`config.mk`:
```
export PLATFORM = asap7
export DESIGN_NAME = branch_rs
export DESIGN_NICKNAME = d
export VERILOG_FILES = /design/src/rtl/branch_rs.sv
export SDC_FILE = /design/constraint.sdc
export NUM_CORES = 2
export LEC_CHECK = 0
export BUFFER_PORTS_ARGS = -buffer_cell BUFx2_ASAP7_75t_R
export CORE_MARGIN = 0.75
export CORE_UTILIZATION = 51
export CORNER = BC
export CTS_CLUSTER_DIAMETER = 10
export DETAILED_ROUTE_END_ITERATION = 16
export MAX_ROUTING_LAYER = M5
export PLACE_DENSITY_LB_ADDON = 0.3
export SLEW_MARGIN = 20
export SYNTH_ARGS = -nofsm -noshare
export SYNTH_HDL_FRONTEND = slang
export SYNTH_SLANG_ARGS = --single-unit
```
`constraint.sdc`:
```
# times in ps, capacitances in fF
create_clock -name clk -period 320 [get_ports clk]
set_input_delay 0 -clock clk [delete_from_list [all_inputs] [get_ports clk]]
set_output_delay 0 -clock clk [all_outputs]
set_load 0.5 [all_outputs]
```
`src/rtl/branch_rs.sv`:
```
// Branch reservation station: a compacting age-ordered queue of jal/jalr/branch
// uops that wake on CDB broadcasts and issue oldest-ready-first to the branch unit.
module branch_rs #(
  parameter int unsigned DEPTH = 4,
  parameter int unsigned TAG_W = 6,
  parameter int unsigned ROB_W = 4
) (
  input  logic                   clk,
  input  logic                   rst,
  input  logic                   flush,
  input  logic                   disp_valid,
  output logic                   disp_ready,
  input  logic [31:0]            disp_pc,
  input  logic [31:0]            disp_pc_next,
  input  logic [6:0]             disp_opcode,
  input  logic [2:0]             disp_funct3,
  input  logic [31:0]            disp_imm,
  input  logic [ROB_W-1:0]       disp_rob_id,
  input  logic [TAG_W-1:0]       disp_rd_tag,
  input  logic                   disp_uses_rs1,
  input  logic                   disp_uses_rs2,
  input  logic                   disp_rs1_rdy,
  input  logic                   disp_rs2_rdy,
  input  logic [TAG_W-1:0]       disp_rs1_tag,
  input  logic [TAG_W-1:0]       disp_rs2_tag,
  input  logic [31:0]            disp_rs1_data,
  input  logic [31:0]            disp_rs2_data,
  input  logic                   cdb_valid,
  input  logic [TAG_W-1:0]       cdb_tag,
  input  logic [31:0]            cdb_data,
  input  logic                   stall_br,
  output logic                   iss_valid,
  output logic [31:0]            iss_pc,
  output logic [31:0]            iss_pc_next,
  output logic [31:0]            iss_imm,
  output logic [31:0]            iss_rs1_data,
  output logic [31:0]            iss_rs2_data,
  output logic [6:0]             iss_opcode,
  output logic [2:0]             iss_funct3,
  output logic [ROB_W-1:0]       iss_rob_id,
  output logic [TAG_W-1:0]       iss_rd_tag,
  output logic                   iss_uses_rs1,
  output logic                   iss_uses_rs2,
  output logic                   iss_uses_imm,
  output logic [$clog2(DEPTH):0] count
);

  localparam int unsigned IDX_W = $clog2(DEPTH);
  localparam int unsigned CNT_W = IDX_W + 1;

  typedef struct packed {
    logic [31:0]      pc;
    logic [31:0]      pc_next;
    logic [31:0]      imm;
    logic [31:0]      rs1_data;
    logic [31:0]      rs2_data;
    logic [6:0]       opcode;
    logic [2:0]       funct3;
    logic [ROB_W-1:0] rob_id;
    logic [TAG_W-1:0] rd_tag;
    logic [TAG_W-1:0] rs1_tag;
    logic [TAG_W-1:0] rs2_tag;
    logic             uses_rs1;
    logic             uses_rs2;
    logic             rs1_rdy;
    logic             rs2_rdy;
  } entry_t;

  entry_t           ent_q  [DEPTH];
  entry_t           ent_d  [DEPTH];
  entry_t           ent_w  [DEPTH];
  entry_t           ent_sh [DEPTH];
  entry_t           disp_ent;
  logic [CNT_W-1:0] count_q;
  logic [CNT_W-1:0] count_d;
  logic [DEPTH-1:0] rdy;
  logic [IDX_W-1:0] sel;
  logic [IDX_W-1:0] wr_idx;
  logic             iss_fire;
  logic             accept;
  logic             byp1;
  logic             byp2;

  // Oldest ready entry, from registered state only (no CDB-to-issue bypass).
  always_comb begin
    rdy = '0;
    sel = '0;
    for (int i = DEPTH - 1; i >= 0; i--) begin
      rdy[i] = (CNT_W'(i) < count_q) && ent_q[i].rs1_rdy && ent_q[i].rs2_rdy;
      if (rdy[i]) sel = IDX_W'(i);
    end
  end

  assign iss_valid  = |rdy;
  assign disp_ready = (count_q < CNT_W'(DEPTH));
  assign iss_fire   = iss_valid && !stall_br;
  assign accept     = disp_valid && disp_ready;
  assign wr_idx     = count_q[IDX_W-1:0] - IDX_W'(iss_fire);
  assign count_d    = count_q + CNT_W'(accept) - CNT_W'(iss_fire);

  // CDB wakeup applied to every slot before compaction.
  always_comb begin
    for (int i = 0; i < DEPTH; i++) begin
      ent_w[i] = ent_q[i];
      if (cdb_valid && !ent_q[i].rs1_rdy && (ent_q[i].rs1_tag == cdb_tag)) begin
        ent_w[i].rs1_rdy  = 1'b1;
        ent_w[i].rs1_data = cdb_data;
      end
      if (cdb_valid && !ent_q[i].rs2_rdy && (ent_q[i].rs2_tag == cdb_tag)) begin
        ent_w[i].rs2_rdy  = 1'b1;
        ent_w[i].rs2_data = cdb_data;
      end
    end
  end

  for (genvar g = 0; g < DEPTH; g++) begin : g_shift
    if (g == DEPTH - 1) begin : g_top
      assign ent_sh[g] = ent_w[g];
    end else begin : g_mid
      assign ent_sh[g] = (iss_fire && (IDX_W'(g) >= sel)) ? ent_w[g+1] : ent_w[g];
    end
  end

  // Incoming uop, with operands captured from a same-cycle broadcast.
  always_comb begin
    byp1              = cdb_valid && !disp_rs1_rdy && (disp_rs1_tag == cdb_tag);
    byp2              = cdb_valid && !disp_rs2_rdy && (disp_rs2_tag == cdb_tag);
    disp_ent.pc       = disp_pc;
    disp_ent.pc_next  = disp_pc_next;
    disp_ent.imm      = disp_imm;
    disp_ent.opcode   = disp_opcode;
    disp_ent.funct3   = disp_funct3;
    disp_ent.rob_id   = disp_rob_id;
    disp_ent.rd_tag   = disp_rd_tag;
    disp_ent.rs1_tag  = disp_rs1_tag;
    disp_ent.rs2_tag  = disp_rs2_tag;
    disp_ent.uses_rs1 = disp_uses_rs1;
    disp_ent.uses_rs2 = disp_uses_rs2;
    disp_ent.rs1_rdy  = !disp_uses_rs1 || disp_rs1_rdy || byp1;
    disp_ent.rs2_rdy  = !disp_uses_rs2 || disp_rs2_rdy || byp2;
    disp_ent.rs1_data = byp1 ? cdb_data : disp_rs1_data;
    disp_ent.rs2_data = byp2 ? cdb_data : disp_rs2_data;
  end

  always_comb begin
    ent_d = ent_sh;
    if (accept) ent_d[wr_idx] = disp_ent;
  end

  // Reset beats flush beats everything; slot payloads need no reset.
  always_ff @(posedge clk) begin
    if (!rst) begin
      count_q <= '0;
    end else if (flush) begin
      count_q <= '0;
    end else begin
      count_q <= count_d;
    end
    ent_q <= ent_d;
  end

  assign count        = count_q;
  assign iss_pc       = ent_q[sel].pc;
  assign iss_pc_next  = ent_q[sel].pc_next;
  assign iss_imm      = ent_q[sel].imm;
  assign iss_rs1_data = ent_q[sel].rs1_data;
  assign iss_rs2_data = ent_q[sel].rs2_data;
  assign iss_opcode   = ent_q[sel].opcode;
  assign iss_funct3   = ent_q[sel].funct3;
  assign iss_rob_id   = ent_q[sel].rob_id;
  assign iss_rd_tag   = ent_q[sel].rd_tag;
  assign iss_uses_rs1 = ent_q[sel].uses_rs1;
  assign iss_uses_rs2 = ent_q[sel].uses_rs2;
  assign iss_uses_imm = 1'b1;

endmodule

```
# [Word level (Yosys, flattened, before mapping)]
# Cells that the tools add are included.
[totals] reg_bits=787 inputBits=240
[op_classes] n_eq_ne=10 bitwise=3 muxes=32 addsub=3 n_lt_le_gt_ge=11 reduce_logical=53
[ops] operator="196-bit 2-to-1 mux" n=6
[ops] operator="784-bit bitwise mux" n=1
[ops] operator="784-bit 2-to-1 mux" n=1
[ops] operator="196-bit binary-select mux with 2-bit select" n=1
[ops] operator="196-bit demux with 2-bit select" n=1
[ops] operator="32-bit 2-to-1 mux" n=10
[ops] operator="6-bit equality test" n=10
[ops] operator="1-bit logical AND" n=34
[ops] operator="1-bit logical NOT" n=13
[ops] operator="1-bit 2-to-1 mux" n=8
[ops] operator="2-bit 2-to-1 mux" n=4
[ops] operator="3-bit >= comparator, second input constant" n=2
[ops] operator="1-bit by 3-bit < comparator with 1-bit output, first input constant" n=2
[ops] operator="2-bit by 3-bit < comparator with 1-bit output, first input constant" n=2
[ops] operator="2-bit inverter with 3-bit output" n=2
[ops] operator="1-bit by 2-bit >= comparator with 1-bit output, first input constant" n=2
[ops] operator="1-bit logical OR" n=4
[ops] operator="4-bit OR reduction" n=1
[ops] operator="3-bit by 1-bit adder with 3-bit output" n=1
[ops] operator="3-bit by 1-bit < comparator with 1-bit output, second input constant" n=1
[ops] operator="3-bit < comparator, second input constant" n=1
[ops] operator="3-bit by 1-bit subtractor with 3-bit output" n=1
[ops] operator="2-bit >= comparator, first input constant" n=1
[ops] operator="2-bit OR reduction" n=1
[ops] operator="other kinds (2)" n=2

# [Depth between registers and ports, before layout]
[logic_depth] ltp_word=13 ltp_mapped=11

# [Worst setup path after synthesis]
# OpenSTA, ideal clock, no wires.
[synth_path] path_type="register -> register" start="register count_q[1], in the netlist count[1]" end="register ent_q[485] in the netlist's numbering" stages_incl_launch_ff=12 synth_period_minus_slack_ps=286.9 setup_time_ps=15.1 t_required_ps=304.9 arrival_ps=271.8 path_buffers=5 slack_ps=33.1 path_cell_list="DFFHQNx1 -> BUFx6f -> AOI211x1 -> AOI21x1 -> AO21x1 -> BUFx3 -> AO22x1 -> BUFx3 -> BUFx6f -> BUFx3 -> AO221x1 -> OA21x2"
[synth_rtl] element="from (decl)" line="74" source="logic [CNT_W-1:0] count_q;"
[synth_rtl] element="from (signal assigned)" line="157" source="count_q <= count_d;"
[synth_rtl] element="to (signal assigned)" line="159" source="ent_q <= ent_d;"
[synth_rtl] element="to (decl)" line="69" source="entry_t ent_q [DEPTH];"

# [Final worst setup path]
[layout_path] start="register count_q[1], in the netlist count[1]" end="register ent_q[610] in the netlist's numbering"
[layout_via] elab_chain_len=13 word_cells_on_any_way=32 cone_classes="add/sub (1); order compare (8); mux (9); bitwise (1); reduce/logical (13)"
[layout_rtl] element="1-bit by 3-bit < comparator with 1-bit output / 2-bit by 3-bit < comparator with 1-bit output (equally long branches)" line="89" source="rdy[i] = (CNT_W'(i) < count_q) && ent_q[i].rs1_rdy && ent_q[i].rs2_rdy;"
[layout_rtl] element="1-bit logical AND (2 in series)" line="89"
[layout_rtl] element="4-bit OR reduction" line="94" source="assign iss_valid = |rdy;"
[layout_rtl] element="1-bit logical AND" line="96" source="assign iss_fire = iss_valid && !stall_br;"
[layout_rtl] element="2-bit by 1-bit subtractor with 2-bit output" line="98" source="assign wr_idx = count_q[IDX_W-1:0] - IDX_W'(iss_fire);"
[layout_rtl] element="2-bit inverter with 3-bit output (implied by the code)" line="147" source="if (accept) ent_d[wr_idx] = disp_ent;"
[layout_rtl] element="3-bit >= comparator (implied by the code) / 3-bit by 1-bit < comparator with 1-bit output (equally long branches)" line="147"
[layout_rtl] element="1-bit logical AND (implied by the code)" line="147"
[layout_rtl] element="196-bit 2-to-1 mux (implied by the code)" line="147"
[layout_rtl] element="196-bit demux with 2-bit select" line="147"
[layout_rtl] element="784-bit bitwise mux" line="147"
[layout_rtl] element="784-bit 2-to-1 mux (*)" line="147"
# Every way passes the cells marked *; elsewhere a longest branch is shown, timed or not.
# A chain may end at the register's enable or synchronous reset.

==> reports/metrics.csv <==
stage,metric,value,unit
die,start_util,0.515,
setup_path,cp.arrival,442,ps
synthesis,synth_cell_types,40,
grt,grt_pass1_wl,31900,µm
placement,place_ws,14.1,ps
status,status,finished with violations,
power,power_switching,6.11,mW
synthesis,synthesis.area,679,µm²
die,die_w,38.0,µm
min_path,hold_class,in2reg,
detailed_routing,wl_m2,6860,µm
synthesis,ys_dominant_reg_cell,DFFHQNx1,
cells_and_area,antenna_cells,0,
cells_and_area,drive_gt1_frac,0.486,
timing,fin_crit,367,ps
placement,routabilityCongestion,0.652,
synthesis,syn_inst,5446,
clocking,cts.sinks,787,
synthesis,seq_area_frac_synth,0.338,
synthesis,yosys-top-cells-area,"DFFHQNx1 (34%), AO21x1 (9.3%), NAND2x1 (8.3%)",
synthesis,yosys_warnings,1,
timing,period_share,1.15,
grt,grt_max_degree,112,
detailed_routing,wl_per_cell,3.00,µm
synthesis,synth_common_cells,"DFFHQNx1 (787), AO21x1 (720), NAND2x1 (642), AND3x1 (542), BUFx2 (504)",
power,pwr-share-comb,0.401,
detailed_routing,drt_wl_total,22500,µm
timing,skew,10.8,ps
die,dieArea,1440,µm²
detailed_routing,drc_errors,0,
timing,setup_viol,357,
power,internal_power,13.2,mW
timing,worst_pin_slew,413,ps
status,violations,"slew limit, setup timing",
power,ir_drop,8.48,mV
die,ios,428,
setup_path,crit_path_start,count[1],
grt,grtUsageTotal,0.227,
die,rows,134,
placement,portBuffers,426,
synthesis,syn_nets,5687,
detailed_routing,wl_m4,3500,µm
setup_path,worstPathRequired,395,ps
grt,grt_overflow,0,
placement,hpwl,11900,µm
timing,tns,-5807,ps
setup_path,startpoint_type,flip-flop,
setup_path,ff2ff_path_depth,9,
power,power.density,22700,nW/µm²
synthesis,ys_seq_elements,787,
cells_and_area,finalCoreUtilization,0.646,
cells_and_area,multi_input_area,388,µm²
setup_path,worstSetupPathType,reg2reg,
synthesis,yosys.area.top_type_share,0.338,
detailed_routing,wl_m3,11300,µm
detailed_routing,detail-route-antenna-nets,0,
cells_and_area,num-fill-cells,5983,
setup_path,r2r_slack,-47,ps
timing,finalHoldViolations,0,
clocking,clk_pin_slew,20,ps
power,p_leak,557,nW
synthesis,ys_async_sr_fraction,0,
synthesis,yosysMostFrequentCell,DFFHQNx1,
setup_path,timing.rr.start,count[1],
timing,layout_setup_ws,-47.2,ps
cells_and_area,regArea,230,µm²
timing,relSlewSlack,-0.291,
clocking,clock-root-buffer,BUFx8,
grt,grt_pass1_vias,55591,
timing,final_max_slew_viol_count,54,
detailed_routing,vias,64377,
timing,rsz0062_at_grt,true,
clocking,h-tree-depth,2,
cells_and_area,nets,7342,
detailed_routing,vias_per_cell,8.61,
clocking,clk_path_buf_depth,3,
detailed_routing,drt_first_pass_iters,5,
setup_path,endpoint_kind,flip-flop,
setup_path,r2r-end,ent_q[610],
timing,max_freq,2.72,GHz
setup_path,cp-endpoint,ent_q[610],
clocking,numCtsBuffers,48,
power,seqPwrFrac,0.422,
synthesis,yosysTopAreaCell,DFFHQNx1,
die,core_area,1320,µm²
setup_path,crit_fanout,98,
clocking,insertion_delay,83,ps
power,clockPowerShare,0.177,
synthesis,post_synth.cell_area_avg,0.125,µm²
timing,hold_ws,4.66,ps
detailed_routing,dr.first_iter.drc_count,1964,
clocking,cts_tree,built,
cells_and_area,syn2layout_area_growth,25.6,%
run,maxCapViolations,0,
power,swShare,0.316,
die,die_h,38.0,µm
## metal layers
metal | track usage | vias to the layer above | share of wire
M1 | - | 22656 | -
M2 | 0.387 | 34334 | 0.31
M3 | 0.374 | 6626 | 0.50
M4 | 0.0435 | 761 | 0.16
M5 | 0.0387 | 0 | 0.037
M6 | - | 0 | 0
M7 | - | - | 0
## cells in the final DEF (no fill, tap or decap), types with 13 or more instances in the layout
master    instances
AND2x2           15
AND3x1          542
AO21x1          713
AO221x1         159
AO22x1           28
AO22x2           37
AOI221x1        132
BUFx12f          52
BUFx16f          49
BUFx2          1825
BUFx3           198
BUFx4f           26
BUFx6f           95
DFFHQNx1        784
INVx1           402
NAND2x1         626
NAND2x2          18
NOR2x1           13
OA211x2         435
OA21x2          315
OA31x2           31
OAI21x1          66
OAI22x1         127
OR2x2           244
OR3x1            31
XNOR2x2          27
XOR2x2           36
## what timing repair did
item,CTS,global route
setup endpoints to repair,182,738
gates cloned,36,19
gates resized for setup,202,96
endpoints found under the hold margin,787,220
pin swaps,54,82
hold buffers,1194,293
setup buffers,25,20
## power by group through the flow
| stage | registers [mW] | logic (mW) | clock network (mW) |
|---|---|---|---|
| after global routing | 8.22 | 8.03 | 3.51 |
| after floorplan | 8.10 | 5.85 | 0 |
| after CTS | 8.11 | 7.37 | 3.41 |
| after global placement | 8.22 | 6.65 | 0 |
| final | 8.14 | 7.74 | 3.43 |
| after detailed placement | 8.23 | 6.71 | 0 |
## metrics by stage
step | instances | cell area [µm²] | power [mW]
2_1_floorplan | 5446 | 679 | 14.0
3_3_place_gp | 5801 | 698 | 14.9
3_5_place_dp | 5801 | 698 | 14.9
4_1_cts | 7145 | 823 | 18.9
5_1_grt | 7476 | 852 | 19.8
6_report | 7476 | 852 | 19.3
## how the worst min path moves through the flow
| stage | startpoint | endpoint | slack, ps | cells after the start |
|---|---|---|---|---|
| floorplan | disp_rs2_tag[5] | ent_q[597] | 4 | 1 |
| global placement | disp_rob_id[1] | ent_q[219] | 19 | 2 |
| detailed placement | disp_pc[15] | ent_q[375] | 19 | 2 |
| CTS | cdb_data[2] | ent_q[234] | -50 | 3 |
| global route | disp_rs2_data[10] | ent_q[438] | 0.05 | 7 |
| finish | disp_rs2_data[10] | ent_q[438] | 5 | 7 |
## state kept, by name, indices dropped and copies added, names as in the netlist
| name | count |
|---|---|
| ent_q | 784 |
| count | 3 |
## cell families after synthesis
family,synth area share
XOR/XNOR,0.0149
AO/OA/AOI/OAI,0.357
adder cells (fa/ha/maj),0.000494
buffers and inverters,0.0922
other,0.0000645
flip-flops,0.338
AND/OR/NAND/NOR,0.197
## cell type report
| type | instances | area share |
|---|---|---|
| multi-input cells | 3662 | 0.456 |
| flip-flops and latches | 787 | 0.269 |
| repair buffers | 2199 | 0.215 |
| clock buffers | 75 | 0.0242 |
| inverters | 402 | 0.0206 |
| well taps | 336 | 0.0115 |
| clock inverters | 14 | 0.00368 |
| tie cells | 1 | 0.0000513 |
## worst max-delay path: stages (launching register included)
cell and delay [ps]:
DFFHQNx2 50, BUFx3 18, NAND3x1 12, BUFx3 18, BUFx3 16, NAND3x2 19
BUFx6f 32, OA211x2 67, AO21x1 17, BUFx2 13
Note: power is estimated with default switching activity, not from simulation.
